`src/rtl/transaction_state_ctrl.sv`:
```
// Transaction state controller: sequences RESET/INIT/IDLE/ACTIVE/ERROR from FIFO
// empty/error flags and holds the D0/D1 FIFO thresholds loaded during INIT.
module transaction_state_ctrl #(
    parameter int UMBRAL_WIDTH = 4,
    parameter int IDLE_CYCLES  = 2
) (
    input  logic                    clk,
    input  logic                    reset_L,
    input  logic                    init,
    input  logic [UMBRAL_WIDTH-1:0] Umbral_D0_in,
    input  logic [UMBRAL_WIDTH-1:0] Umbral_D1_in,
    input  logic                    empty_fifo_VC0,
    input  logic                    empty_fifo_VC1,
    input  logic                    empty_fifo_D0,
    input  logic                    empty_fifo_D1,
    input  logic                    error_D0,
    input  logic                    error_D1,
    output logic [UMBRAL_WIDTH-1:0] Umbral_D0,
    output logic [UMBRAL_WIDTH-1:0] Umbral_D1,
    output logic [2:0]              state,
    output logic                    active_out,
    output logic                    idle_out,
    output logic                    error_out,
    output logic [1:0]              error_src
);

    typedef enum logic [2:0] {
        ST_RESET  = 3'd0,
        ST_INIT   = 3'd1,
        ST_IDLE   = 3'd2,
        ST_ACTIVE = 3'd3,
        ST_ERROR  = 3'd4
    } state_t;

    localparam logic [3:0] IDLE_LIMIT = 4'(IDLE_CYCLES);

    state_t     cur_state;
    state_t     nxt_state;
    logic [3:0] empty_cnt;
    logic [3:0] cnt_nxt;
    logic       all_empty;
    logic       any_error;

    assign all_empty = empty_fifo_VC0 & empty_fifo_VC1 & empty_fifo_D0 & empty_fifo_D1;
    assign any_error = error_D0 | error_D1;
    assign state     = cur_state;

    // Saturating run length of all-empty edges seen while ACTIVE.
    always_comb begin
        cnt_nxt = '0;
        if (cur_state == ST_ACTIVE && all_empty)
            cnt_nxt = (empty_cnt == 4'hF) ? empty_cnt : empty_cnt + 4'd1;
    end

    always_comb begin
        nxt_state = cur_state;
        case (cur_state)
            ST_RESET:  nxt_state = ST_INIT;
            ST_INIT: begin
                if (any_error)      nxt_state = ST_ERROR;
                else if (init)      nxt_state = ST_INIT;
                else if (all_empty) nxt_state = ST_IDLE;
                else                nxt_state = ST_ACTIVE;
            end
            ST_IDLE: begin
                if (any_error)       nxt_state = ST_ERROR;
                else if (init)       nxt_state = ST_INIT;
                else if (!all_empty) nxt_state = ST_ACTIVE;
                else                 nxt_state = ST_IDLE;
            end
            ST_ACTIVE: begin
                if (any_error)                             nxt_state = ST_ERROR;
                else if (init)                             nxt_state = ST_INIT;
                else if (all_empty && cnt_nxt >= IDLE_LIMIT) nxt_state = ST_IDLE;
                else                                       nxt_state = ST_ACTIVE;
            end
            ST_ERROR:  nxt_state = ST_ERROR;
            default:   nxt_state = ST_INIT;
        endcase
    end

    always_ff @(posedge clk or negedge reset_L) begin
        if (!reset_L) begin
            cur_state  <= ST_RESET;
            empty_cnt  <= '0;
            Umbral_D0  <= '0;
            Umbral_D1  <= '0;
            error_src  <= '0;
            active_out <= 1'b0;
            idle_out   <= 1'b0;
            error_out  <= 1'b0;
        end else begin
            cur_state <= nxt_state;
            empty_cnt <= cnt_nxt;
            if (cur_state == ST_INIT) begin
                Umbral_D0 <= Umbral_D0_in;
                Umbral_D1 <= Umbral_D1_in;
            end
            // Capture the error source only on the entering edge; ERROR holds it.
            if (nxt_state == ST_ERROR)
                error_src <= (cur_state == ST_ERROR) ? error_src : {error_D1, error_D0};
            else
                error_src <= '0;
            active_out <= (nxt_state == ST_ACTIVE);
            idle_out   <= (nxt_state == ST_IDLE);
            error_out  <= (nxt_state == ST_ERROR);
        end
    end

endmodule

```
`config.mk`:
```
export PLATFORM = asap7
export DESIGN_NAME = transaction_state_ctrl
export DESIGN_NICKNAME = d
export VERILOG_FILES = /design/src/rtl/transaction_state_ctrl.sv
export SDC_FILE = /design/constraint.sdc
export NUM_CORES = 1
export LEC_CHECK = 0
export ABC_AREA = 1
export BUFFER_PORTS_ARGS = -buffer_cell BUFx4_ASAP7_75t_R
export CAP_MARGIN = 30
export CELL_PAD_IN_SITES_DETAIL_PLACEMENT = 0
export CELL_PAD_IN_SITES_GLOBAL_PLACEMENT = 2
export CORE_MARGIN = 1
export CORE_UTILIZATION = 29
export CORNER = BC
export CTS_CLUSTER_DIAMETER = 50
export DETAILED_ROUTE_END_ITERATION = 10
export GPL_TIMING_DRIVEN = 0
export PLACE_DENSITY_LB_ADDON = 0.1
export SLEW_MARGIN = 20
export SYNTH_ARGS = -nofsm -noshare
export SYNTH_HDL_FRONTEND = slang
export SYNTH_SLANG_ARGS = --single-unit
```
`constraint.sdc`:
```
# times in ps, capacitances in fF
create_clock -name clk -period 170 [get_ports clk]
set_clock_uncertainty 15 [all_clocks]
set_input_delay 25.5 -clock clk [delete_from_list [all_inputs] [get_ports clk]]
set_output_delay 25.5 -clock clk [all_outputs]
set_load 10 [all_outputs]
```
Word-level counts from Yosys, hierarchy flattened. Index checks and enable logic that the tools add are counted. W data, S select, Z words.

Flip-flop bits (word level): 20. Bits of input ports: 17. Output and inout bits: 16. Word-level logic and storage cells: 37.

Add/sub/neg operators: 1. Order comparisons: 1. Equality and inequality tests: 9. Muxes and demuxes: 11. Bitwise operators: 4. Reduce and logical (&&, ||, !) cells: 3.

Operators by type and width (number): $eq A3 B2 Y1 const B (4); $mux W3 (3); $pmux W3 S3 (1); $mux W4 (2); $eq A3 B3 Y1 const B (2); $mux W2 (3); $add A4 B1 Y4 const B (1); $eq A4 B4 Y1 const B (1); $ge A4 B2 Y1 const B (1); $and A1 B1 Y1 (3); $eq A3 B1 Y1 const B (1); $logic_and A1 B1 Y1 (2); $mux W1 (2); $ne A2 B2 Y1 const B (1); $reduce_or A2 Y1 (1); $or A1 B1 Y1 (1).

Longest topological paths before layout. Gate-level depths: netlist of the first run.

Word-level depth: 13. Mapped depth: 7.

Worst setup path after synthesis of the first run. OpenSTA, ideal clock, no wires.

Path type: register -> register. From: register cur_state[0] (netlist: state[0]). To: register Umbral_D0[0]. Setup time: 14.7 ps. Arrival time: 151.1 ps. Data required time: 140.3 ps. Path slack: -10.8 ps. Cell stages (with the launch flop): 6. Path buffers: 2. Cell sequence: DFFASRHQNx1 -> INVx3 -> AND3x1 -> BUFx2 -> BUFx3 -> AO21x1.

Cells in the longest elaborated chain, start to end: 1.

RTL lines: from (decl) (RTL line 37) `state_t cur_state;`; from (signal assigned) (RTL line 93) `cur_state <= nxt_state;`; $eq A3 B1 Y1 (RTL line 95) `if (cur_state == ST_INIT) begin`; to (signal assigned) (RTL line 96) `Umbral_D0 <= Umbral_D0_in;`; to (decl) (RTL line 18) `output logic [UMBRAL_WIDTH-1:0] Umbral_D0,`.

Every way passes these cells. A chain may end at the register's enable or synchronous reset.

Worst setup path in the final report of the first run.
From: register cur_state[2] (netlist: state[2]). To: register active_out.

Cells in the longest elaborated chain, start to end: 10. Elaborated cells on any way between the ends: 14. Classes of those cells: 1 x order compare; 5 x eq/ne; 5 x mux; 3 x reduce/logical.

RTL lines: $eq A3 B2 Y1 (RTL line 51, 57); $logic_and A1 B1 Y1 (RTL line 51) `if (cur_state == ST_ACTIVE && all_empty)`; $mux W4 (RTL line 51); $ge A4 B2 Y1 (RTL line 74) `else if (all_empty && cnt_nxt >= IDLE_LIMIT) nxt_state = ST_IDLE;`; $logic_and A1 B1 Y1 (RTL line 74); $mux W1 (RTL line 74); $mux W2 (RTL line 73) `else if (init) nxt_state = ST_INIT;`; $mux W3 (RTL line 72) `if (any_error) nxt_state = ST_ERROR;`; $pmux W3 S3 * (RTL line 57) `case (cur_state)`; $eq A3 B2 Y1 * (RTL line 104) `active_out <= (nxt_state == ST_ACTIVE);`; to (signal assigned) (RTL line 104); to (decl) (RTL line 21) `output logic active_out,`.

Mark *: on every way between the ends. The rest lies on a longest branch, timed or not.

==> results, run 1 <==
- The flow ran to the end, but the final reports show violations.
- The final reports fail on setup timing.
- CTS built an H-tree with a depth of 1.
- The category of the most critical setup path is reg2reg.
- The simple logic cell fraction of the synthesized area is 0.220.
- The summed negative setup slack over all endpoints is -15.2 ps.
- The total power is 0.00108 W.
- The fraction of the mapped netlist area in compound gates is 0.152.
- The detail route stage leaves a number of antenna-violating nets equal to 0.
- In the routed design, unresolved DRC markers number 0.
- Max-cap violations in this run came to 0.
- The total vias in the final route is 1045.
- The hold-critical path endpoint is error_src[1].
- The number of buffers and inverters on the critical path is 2.
- The worst register-to-register path ends at active_out.
- The root buffer cell chosen for the clock tree is BUFx2.
- In this design, the critical path's most frequently occurring cell is AOI21x1.
- The share of total power dissipated in the clock network is 0.109.
- In the global route stage, M2 resource usage came out at 0.0837.
- The arrival time of data at the critical path endpoint is 184 ps.
- The routed wire length on M3 is 122 um.
- The die is 8.88 um wide.
- After detailed routing, the wire length on M2 is 91 um.
- The non-filler instance count after layout is 219.
- The transition time of the tightest slew-check pin is 62.4 ps.
- Compared with the post-synthesis result, the final layout area differs by 60.8%.
- The yosys synthesis warning count is 1.
- The number of I/O pins is 33.
- The via count of the first global-routing pass is 1052.
- Before antenna repair, the detailed router went through 2 iterations.
- The maximum resistive drop on vdd is 6.76 mV.
- The cell family with the largest share of critical-path delay is flip-flops.
- The utilization of the core after routing is 0.480.
- The signal on the critical path passes through BUFx6f, NAND3x2, NOR2x2, AOI21x1, AOI21x1, BUFx3, NOR3x1.
- The minimum clock period after layout is 176 ps.
- For this run, the total global-route usage over all layers was measured as 0.0435.
- The fraction of layout cells with a size suffix above 1 is 0.467.
- For this run, the top clock speed supported by timing is 5670 MHz.
- The area of the core is 45.9 um2.
- Of the post-synthesis cell area, the dominant cell type holds 0.525.
- The wire-length estimate of the detail-placed layout is 201 um.
- The combined area of all synthesized cells is 13.7 um2.
- The clock tree from TritonCTS is done.
- The net switching power is 0.000485 W.
- The worst slack after detailed placement is -5.54 ps.
- For this design the static power due to leakage is 10.8 nW.
- Setup violations remaining at the end of the flow were counted as 4.
- After technology mapping, the gate count stands at 93.
- The clock input transition at the sequential cells of the worst setup and hold paths is 26 ps.
- The first global-routing pass estimated 426 um of wire.
- Routability-driven placement finished with a final weighted congestion of 0.503.
- In this run the register-to-register setup slack is -6 ps.
- By area the synthesized netlist is led by DFFASRHQNx1 (52%), NOR2x1 (7.7%), AO21x1 (5.1%).
- The repair_antennas step left the layout with diodes totalling 0.
- The clock reaches the later pin of the worst-skew pair after 33 ps.
- The number of cells on the worst reg-to-reg path is 7.
- The launch instance of the worst min-delay path is error_D1.
- The count of cells along the worst hold path is 3.
- After detailed routing, the M4 layer carries 21 um of wire.
- The die covers 78.8 um2.
- Clock tree synthesis found a total of 19 sinks.
- The biggest area contributor in the post-synthesis netlist is DFFASRHQNx1.
- The DRC marker count from the first detailed-route iteration is 15.
- The M4 track demand over resource in global routing is 0.0190.
- Measured against its own limit, the worst slew margin works out to 0.805.
- The most heavily used metal layer in global routing is M3.
- The adder-cell share of the synthesized area is 0.
- The internal power consumption is 0.000594 W.
- The share of the Yosys chip area taken by registers is 0.525.
- Input and output buffers added on the ports amount to 32.
- The final wirelength is 252 um.
- The highest net fanout along the worst path is 4.
- The placed cell count is 193.
- The hold violation count in the final report is 0.
- The number of nets in the layout is 187.
- The share of total power dissipated in combinational logic is 0.650.
- The element type at the critical path start is a flop.
- Entering global routing, the biggest net connects 20 pins.
- The delay of the slowest critical-path stage is 55 ps.
- The row count is 25.
- Across all setup checks in the final design, the least slack found is -6.35 ps.
- The global routing usage on M3 is 0.0878.
- The maximum number of buffers from clock root to sink is 2.
- The floorplan step set the die height to 8.88 um.
- The post-synthesis sequential element count is 19.
- The initial utilization of the core area, before any placement, comes to 0.299.
- The vias per cell is 4.77.
- The path type of the worst min-delay path is in2reg.
- The reg-to-reg critical path startpoint is state[2].
- The area share of xor/xnor cells in the synthesized design is 0.0117.
- In the finished design, the share of the clock period the worst path needs comes to 1.04.
- The sum of overflow across all layers after global routing is 0.
- Counting the fill cells in the layout gives 264.
- The combinational family with the most area after synthesis is simple AND/OR/NAND/NOR gates.
- The share of total power dissipated in sequential elements is 0.241.
- The switching portion of total power is 0.450.
- Setup repair after global routing could not meet its margin everywhere.
- The data required time of the worst path is 178 ps.
- After synthesis, the mean cell area works out to 0.148 um2.
- The number of clock buffers inserted by TritonCTS is 3.
- The final number of max-transition violations is 0.
- The worst setup path is captured at a flop.
- The number of distinct library cell variants in the gate-level netlist after synthesis is 25.
- After detailed routing, the average wire length per cell comes to 1.15 um.
- The critical path's slowest cell is DFFASRHQNx1.
- The cell area power density is 48900 nW/um2.
[how the worst max path moves through the flow]
| stage | start | to | depth (start not counted) |
|---|---|---|---|
| finish | state[2] | active_out | 7 |
| global route | empty_cnt[0] | active_out | 7 |
| CTS | empty_cnt[0] | idle_out | 7 |
| detailed placement | empty_cnt[0] | idle_out | 7 |
| global placement | empty_cnt[0] | idle_out | 7 |
| floorplan | state[1] | idle_out | 7 |
[metal layers]
metal | vias to the layer above | part of all wire
M1 | 415 | -
M2 | 557 | 0.36
M3 | 49 | 0.48
M4 | 24 | 0.083
M5 | 0 | 0.063
M6 | 0 | 0
M7 | - | 0
[placed cells by master (no fill, tap or decap), types with 5 or more instances in the layout]
master,n
BUFx4,29
DFFASRHQNx1,19
TIEHIx1,19
INVx1,16
BUFx2,15
NOR2x1,12
AO21x1,8
BUFx3,8
AND2x2,5
[synthesized netlist by cell type, drive strengths merged]
| cell type | n |
|---|---|
| INV | 20 |
| DFFASRHQN | 19 |
| NOR2 | 13 |
| AO21 | 9 |
| AND2 | 5 |
| AOI21 | 4 |
| BUF | 3 |
| NAND2 | 3 |
| OAI21 | 3 |
| AND3 | 2 |
| AO22 | 2 |
| NOR3 | 2 |
| OA21 | 2 |
| OR2 | 2 |
| NAND3 | 1 |
| OR4 | 1 |
| TIEHI | 1 |
| XNOR2 | 1 |
[worst register-to-register path, delay by kind of cell, from the launching register on]
family,cells,stage delay (ps)
flops,1,55
simple gates,3,37
buf+inv,2,35
compound gates,2,23
[area by class of cell]
cell class,count,area (um2),area share
buffer,3,0.554,0.0251
clock buffer,4,0.452,0.0205
inverter,20,0.977,0.0443
multi-input combinational,50,5.26,0.239
sequential,19,7.20,0.327
tap,50,1.46,0.0661
tie,19,0.831,0.0377
timing repair buffer,54,5.32,0.241
[state kept, by name (all words and copies together), names as in the netlist]
register,flops
Umbral_D0,4
error_src,2
state,3
Umbral_D1,4
empty_cnt,4
idle_out,1
active_out,1
[cells by family (layout without fill, tap and decap cells)]
kind of cell / count (synthesis) / after routing
AO/OA/AOI/OAI: 20 / 20
XOR/XNOR: 1 / 1
flip-flops: 19 / 19
other: 1 / 19
AND/OR/NAND/NOR: 29 / 29
buffers and inverters: 23 / 81
[power by group through the flow]
stage / combinational (W) / sequential [W] / clock, W
2_1_floorplan: 0.000449 / 0.000266 / 0
3_3_place_gp: 0.000594 / 0.000269 / 0
3_5_place_dp: 0.000595 / 0.000269 / 0
4_1_cts: 0.000658 / 0.000260 / 0.000122
5_1_grt: 0.000725 / 0.000263 / 0.000126
6_report: 0.000701 / 0.000260 / 0.000118
[stage by stage]
step / cell area, um2 / hold WS, ps
2_1_floorplan: 14.6 / -6.40
3_3_place_gp: 19.4 / 19.4
3_5_place_dp: 19.4 / 19.1
4_1_cts: 21.5 / 2.08
5_1_grt: 22.1 / 1.70
6_report: 22.1 / 3.16
[timing repair]
| item | 4_1_cts | 5_1_grt |
|---|---|---|
| pin swaps | 0 | 4 |
| endpoints found under the hold margin | 29 | 0 |
| setup buffers | 5 | 5 |
| setup endpoints to repair | 6 | 15 |
| resized for setup | 6 | 2 |
| cloned | 0 | 0 |
| hold buffers | 12 | 0 |
Note: power is estimated with default switching activity, not from simulation.
==> inputs of run 2 (changes only) <==
PLACE_DENSITY = 0.72   (was default)
PLACE_DENSITY_LB_ADDON = default   (was 0.1)
==> run 2 against run 1 <==
Effect of this change:
- the run still ends with setup timing unresolved
- sequential share of layout area up 1.6 points
- worst setup slack worse by 2.5 ps
- non-clock buffer count down 7
- global-route usage down 0.21 points
- highest routed layer unchanged
- die area unchanged
- register-to-register slack worse by 2 ps
- power down 9.6%
- hold slack better by 1.3 ps
- sequential cell count unchanged
- sequential power down 2%
- largest cell class unchanged
==> results, run 2 (synthesis results as in run 1) <==
- Outcome: finished, violations left (unchanged).
- Violations in the final reports: setup timing (unchanged).
- The reg-to-reg critical path startpoint was empty_cnt[0] (was state[2]).
- The launch instance of the worst min-delay path is Umbral_D0_in[0] (was error_D1).
- The category of the most critical setup path is reg2reg (unchanged).
- The depth of the worst register-to-register path is 7 (unchanged).
- The sum of overflow across all layers after global routing came to 0 (unchanged).
- The routed wire length on M3 is 112 um (was 122 um).
- The overall die width is 8.88 um (unchanged).
- The non-filler instance count after layout is 212 (was 219).
- The switching portion of total power is 0.481 (was 0.450).
- The row count was 25 (unchanged).
- The count of final setup violators is 5 (was 4).
- The effective utilization at floorplan is 0.299 (unchanged).
- The iteration count of the initial detailed-routing pass is 2 (unchanged).
- The number of clock buffers inserted by TritonCTS is 3 (unchanged).
- The hold-critical path endpoint is Umbral_D0[0] (was error_src[1]).
- The post-DP HPWL came to 194 um (was 201 um).
- The area added between synthesis and finish is 53.5% (was 60.8%).
- The final number of max-transition violations was 0 (unchanged).
- The transition time of the tightest slew-check pin came to 62.1 ps (was 62.4 ps).
- The instance area after placement is 19.4 um2 (unchanged).
- The flip-flop and latch area is 7.20 um2 (unchanged).
- The fraction of layout cells with a size suffix above 1 is 0.444 (was 0.467).
- The path type of the worst min-delay path was in2reg (unchanged).
- The minimum clock period after layout is 179 ps (was 176 ps).
- The number of levels in the clock H-tree was 1 (unchanged).
- The endpoint kind of the worst setup timing path is a flop (unchanged).
- The DRC marker count from the first detailed-route iteration was 4 (was 15).
- The area of the multi-input gates is 5.26 um2 (unchanged).
- The static leakage power is 9.87 nW (was 10.8 nW).
- The cell chosen for the clock root is BUFx2 (unchanged).
- The final instance area came to 21.1 um2 (was 22.1 um2).
- The number of antenna-violating nets in the routed design is 0 (unchanged).
- The worst setup margin came to -8.80 ps (was -6.35 ps).
- The number of maximum-capacitance constraint violations is 0 (unchanged).
- The cell area power density came to 46300 nW/um2 (was 48900 nW/um2).
- The clock input transition at the sequential cells of the worst setup and hold paths is 23 ps (was 26 ps).
- The final wirelength is 240 um (was 252 um).
- The number of buffers inserted by port buffering is 32 (unchanged).
- The placed cell count is 193 (unchanged).
- The via count of the first global-routing pass is 974 (was 1052).
- The sum of M4 wire segment lengths after detailed routing is 29 um (was 21 um).
- The count of cells along the worst hold path was 3 (unchanged).
- The largest net degree at the start of global routing is 20 (unchanged).
- The number of I/O pins is 33 (unchanged).
- The part of the power in registers came to 0.262 (was 0.241).
- The clock latency at the later pin of the worst-skew pair is 33 ps (about the same).
- The summed negative setup slack over all endpoints is -23.7 ps (was -15.2 ps).
- The routed length per placed instance is 1.13 um (was 1.15 um).
- The global-route wire length before repair is 415 um (was 426 um).
- The vias per cell is 4.58 (was 4.77).
- The die height came to 8.88 um (unchanged).
- The data required time of the worst path is 175 ps (was 178 ps).
- Unrepaired setup endpoints after global routing: true (unchanged).
- The number of diodes is 0 (unchanged).
- The highest net fanout along the worst path was 5 (was 4).
- The highest clock rate came to 5590 MHz (was 5670 MHz).
- The internal power consumption is 0.000507 W (was 0.000594 W).
- The total clock sinks is 19 (unchanged).
- The total DRC errors in the routed layout is 0 (unchanged).
- The capture point of the worst reg-to-reg path is idle_out (was active_out).
- The headroom to the max-slew limit is 0.806 (was 0.805).
- The total vias in the final route is 970 (was 1045).
- The element type at the critical path start is a flop (unchanged).
- Largest registers: Umbral_D0 x4, Umbral_D1 x4, empty_cnt x4 (unchanged).
- The hold violation count in the final report was 0 (unchanged).
- The total power came to 0.000976 W (was 0.00108 W).
- The maximum resistive drop on vdd is 6.98 mV (was 6.76 mV).
- The die area is 78.8 um2 (unchanged).
- The utilization of the core after routing came to 0.458 (was 0.480).
- The share of the clock period used by the worst path is 1.05 (was 1.04).
- The area of the core is 45.9 um2 (unchanged).
- The total track usage is 0.0415 (was 0.0435).
- The portion of total power attributed to combinational logic is 0.654 (was 0.650).
- The setup slack on the worst flop-to-flop path is -9 ps (was -6 ps).
- The timing startpoint of the critical path is empty_cnt[0] (was state[2]).
- Commonest non-fill, non-tap cells in the layout: BUFx4 (29), DFFASRHQNx1 (19), TIEHIx1 (19) (unchanged).
- The part of the total power dissipated in the clock network came to 0.084 (was 0.109).
- The most common library cell in the layout ignoring fill and taps is BUFx4 (unchanged).
- The arrival time of data at the critical path endpoint is 184 ps (about the same).
- The number of nets in the layout is 180 (was 187).
- The net switching power was 0.000469 W (was 0.000485 W).
- The maximum number of buffers from clock root to sink is 2 (unchanged).
- The placer's final routability congestion estimate is 0.487 (was 0.503).
- The routed length on M2 is 90 um (was 91 um).
- The fill cell instance count of the final layout was 264 (unchanged).
- The clock tree from TritonCTS is done (unchanged).
==> run 2: changes by cell type in the layout (fill, tap and decap cells not counted), sizes merged <==
| cell | change |
|---|---|
| BUF | -7 |
==> run 2: worst max-delay path by stage <==
| stage | to | slack [ps] | depth (start not counted) |
|---|---|---|---|
| floorplan | idle_out | -9 | 7 |
| global placement | idle_out | -5 | 7 |
| detailed placement | idle_out | -6 | 7 |
| CTS | idle_out | -9 | 7 |
| global route | idle_out | -14 | 7 |
| finish | idle_out | -9 | 7 |
==> run 2: area by class of cell <==
type                            instances  area share
Clock buffer                            4      0.0139
Multi-Input combinational cell         50       0.250
Tap cell                               50      0.0693
Inverter                               20      0.0464
Timing Repair Buffer                   47       0.218
Buffer                                  3      0.0208
Sequential cell                        19       0.342
Tie cell                               19      0.0395
==> run 2: power groups by stage <==
stage	Combinational, W	Sequential (W)	Clock [W]
after floorplan	0.000449	0.000266	0
final	0.000638	0.000256	0.0000819
after detailed placement	0.000594	0.000270	0
after global placement	0.000594	0.000268	0
after CTS	0.000641	0.000256	0.0000843
after global routing	0.000657	0.000259	0.0000892
==> run 2: repair_timing <==
action,CTS,global route
endpoints found under the setup margin,6,8
endpoints found under the hold margin,29,0
setup buffers,2,1
pin swaps,0,1
hold buffers,12,0
resized for setup,5,2
==> run 2: routing by layer <==
layer,GRT usage,part of all wire
M7,0,0
M6,0,0
M5,0.0177,0.033
M4,0.0227,0.12
M3,0.0808,0.47
M2,0.0823,0.38
==> run 2: worst max-delay path, stage by stage, from the launching register on <==
cell and delay [ps]:
DFFASRHQNx1 60, NOR2x1 14, NAND2x1 14, OAI21x1 14, OAI21x1 10, AOI21x1 14
OAI21x1 14, NOR2x1 9
==> run 2: through the flow <==
stage | setup slack, ps | hold slack (ps)
after floorplan | -8.96 | -6.40
after global placement | -4.56 | 19.8
after detailed placement | -6.10 | 19.6
after CTS | -8.65 | 3.70
after global routing | -14.4 | 2.94
final | -8.80 | 4.51
==> inputs of run 3 (changes only) <==
clock period = 150 ps   (was 170 ps; I/O delays follow)
==> run 3 against run 2 <==
Effect of this change:
- the run still ends with setup timing unresolved
- non-clock buffer count up 24
- sequential share of layout area fell by 5.4 points
- sequential cell count is the same
- fmax rose by 1.2%
- die area unchanged
- first-iteration DRC count grew to 2.5 times the previous value
- count of clock-buffer cells in the layout did not move
- wire length up 11%
- cell count up 11%
- sequential power grew 11%
- critical endpoint unchanged
- highest routed layer unchanged
==> results, run 3 (synthesis results as in run 1) <==
- Outcome: finished, violations left (unchanged).
- Violations in the final reports: setup timing (unchanged).
- The worst slack after detailed placement is -23.8 ps (was -6.10 ps).
- The total DRC errors in the routed layout is 0 (unchanged).
- The data required time of the worst path is 156 ps (was 175 ps).
- The arrival time of data at the critical path endpoint is 183 ps (was 184 ps).
- The total track usage came to 0.0447 (was 0.0415).
- The maximum number of buffers from clock root to sink is 2 (unchanged).
- The headroom to the max-slew limit was 0.807 (was 0.806).
- The number of buffers inserted by port buffering is 32 (unchanged).
- The clock tree from TritonCTS is done (unchanged).
- Unrepaired setup endpoints after global routing: true (unchanged).
- The maximum resistive drop on vdd was 7.62 mV (was 6.98 mV).
- The endpoint kind of the worst setup timing path is a flop (unchanged).
- The most common library cell in the layout ignoring fill and taps is BUFx2 (was BUFx4).
- The worst setup margin came to -26.7 ps (was -8.80 ps).
- The largest net degree at the start of global routing came to 20 (unchanged).
- The number of I/O pins is 33 (unchanged).
- The cell area power density is 59400 nW/um2 (was 46300 nW/um2).
- The via count of the first global-routing pass is 1111 (was 974).
- The utilization of the core after routing is 0.543 (was 0.458).
- The final wirelength was 266 um (was 240 um).
- The DRC marker count from the first detailed-route iteration is 10 (was 4).
- The post-DP HPWL is 195 um (was 194 um).
- The number of clock buffers inserted by TritonCTS is 3 (unchanged).
- The total clock sinks is 19 (unchanged).
- The routed length per placed instance came to 1.13 um (about the same).
- The summed negative setup slack over all endpoints was -317 ps (was -23.7 ps).
- The highest net fanout along the worst path came to 5 (unchanged).
- The minimum clock period after layout was 177 ps (was 179 ps).
- The flip-flop and latch area is 7.20 um2 (unchanged).
- The highest clock rate is 5660 MHz (was 5590 MHz).
- The share of the clock period used by the worst path is 1.18 (was 1.05).
- The path type of the worst min-delay path is in2reg (unchanged).
- The category of the most critical setup path is reg2reg (unchanged).
- The iteration count of the initial detailed-routing pass is 2 (unchanged).
- The number of antenna-violating nets in the routed design was 0 (unchanged).
- The total power came to 0.00148 W (was 0.000976 W).
- The tightest hold margin is 1.05 ps (was 4.51 ps).
- The effective utilization at floorplan is 0.299 (unchanged).
- The area added between synthesis and finish came to 81.9% (was 53.5%).
- The count of final setup violators is 18 (was 5).
- The fill cell instance count of the final layout is 250 (was 264).
- The die area is 78.8 um2 (unchanged).
- The total vias in the final route is 1062 (was 970).
- The number of nets in the layout was 204 (was 180).
- The row count is 25 (unchanged).
- The element type at the critical path start is a flop (unchanged).
- The clock latency at the later pin of the worst-skew pair is 34 ps (was 33 ps).
- The routed wire length on M3 is 137 um (was 112 um).
- The area of the core was 45.9 um2 (unchanged).
- The sum of overflow across all layers after global routing was 0 (unchanged).
- The hold violation count in the final report is 0 (unchanged).
- The clock input transition at the sequential cells of the worst setup and hold paths is 26 ps (was 23 ps).
- The placer's final routability congestion estimate was 0.488 (was 0.487).
- The static leakage power is 13.5 nW (was 9.87 nW).
- The number of maximum-capacitance constraint violations is 0 (unchanged).
- The area of the multi-input gates was 5.55 um2 (was 5.26 um2).
- The number of diodes is 0 (unchanged).
- The cell chosen for the clock root was BUFx2 (unchanged).
- The global-route wire length before repair came to 455 um (was 415 um).
- The final number of max-transition violations is 0 (unchanged).
- The routed length on M2 is 92 um (was 90 um).
- The transition time of the tightest slew-check pin is 61.7 ps (was 62.1 ps).
- Largest registers: Umbral_D0 x4, Umbral_D1 x4, empty_cnt x4 (unchanged).
- The die height is 8.88 um (unchanged).
- The number of levels in the clock H-tree is 1 (unchanged).
- The sum of M4 wire segment lengths after detailed routing is 28 um (was 29 um).
- The fraction of layout cells with a size suffix above 1 is 0.543 (was 0.444).
- Commonest non-fill, non-tap cells in the layout: BUFx2 (24), DFFASRHQNx1 (19), TIEHIx1 (19) (was BUFx4 (29), DFFASRHQNx1 (19), TIEHIx1 (19)).
- The overall die width is 8.88 um (unchanged).
- The vias per cell came to 4.50 (was 4.58).
run 3: worst paths after layout:
| path | start | to | slack (ps) | depth (start not counted) |
|---|---|---|---|---|
| worst max-delay path | empty_cnt[0] | idle_out | -27 | 7 |
| worst max register to register | empty_cnt[0] | idle_out | -27 | 7 |
| worst min register to register | error_src[1] | error_src[1] | 35 | 2 |
| max in group asynchronous | reset_L | active_out | 99 | 3 |
| worst min-delay path | Umbral_D1_in[3] | Umbral_D1[3] | 1 | 3 |
| min in group asynchronous | reset_L | empty_cnt[1] | 5 | 3 |
run 3: cell type report:
cell class	count	share of cell area
multi-input cells	50	0.223
clock buffers	4	0.0181
plain buffers	3	0.0222
repair buffers	71	0.318
tie cells	19	0.0333
flip-flops and latches	19	0.289
inverters	20	0.0391
well taps	50	0.0584
run 3: per-stage QoR:
stage | instance area, um2 | instances
4_1_cts | 23.0 | 229
2_1_floorplan | 14.8 | 111
5_1_grt | 25.0 | 236
6_report | 25.0 | 236
3_5_place_dp | 19.5 | 193
3_3_place_gp | 19.5 | 193
run 3: routing by layer:
layer,GRT usage,vias to the layer above,share of wire
M1,-,449,-
M5,0.0155,0,0.026
M3,0.0963,52,0.52
M4,0.0211,14,0.11
M2,0.0839,547,0.35
M7,0,-,0
M6,0,0,0
run 3: repair_timing:
action,4_1_cts,5_1_grt
hold buffers,16,5
gates resized for setup,19,27
pin swaps,4,0
endpoints found under the hold margin,33,6
setup buffers,15,2
cloned,1,0
setup endpoints to repair,26,31
run 3: where the power goes:
| part | switching [W] | total [W] | internal (W) |
|---|---|---|---|
| Sequential | 0.0000353 | 0.000283 | 0.000248 |
| Combinational | 0.000526 | 0.00107 | 0.000541 |
| Clock | 0.0000599 | 0.000132 | 0.0000723 |
| Total | 0.000621 | 0.00148 | 0.000862 |
run 3: critical path, cell delays in order (launching register included):
cell,delay [ps]
DFFASRHQNx1,59
NOR2x1,13
NAND2x1,14
NAND2x1,14
OAI21x1,10
AOI21x1,14
OAI21x1,14
NOR2x1,9
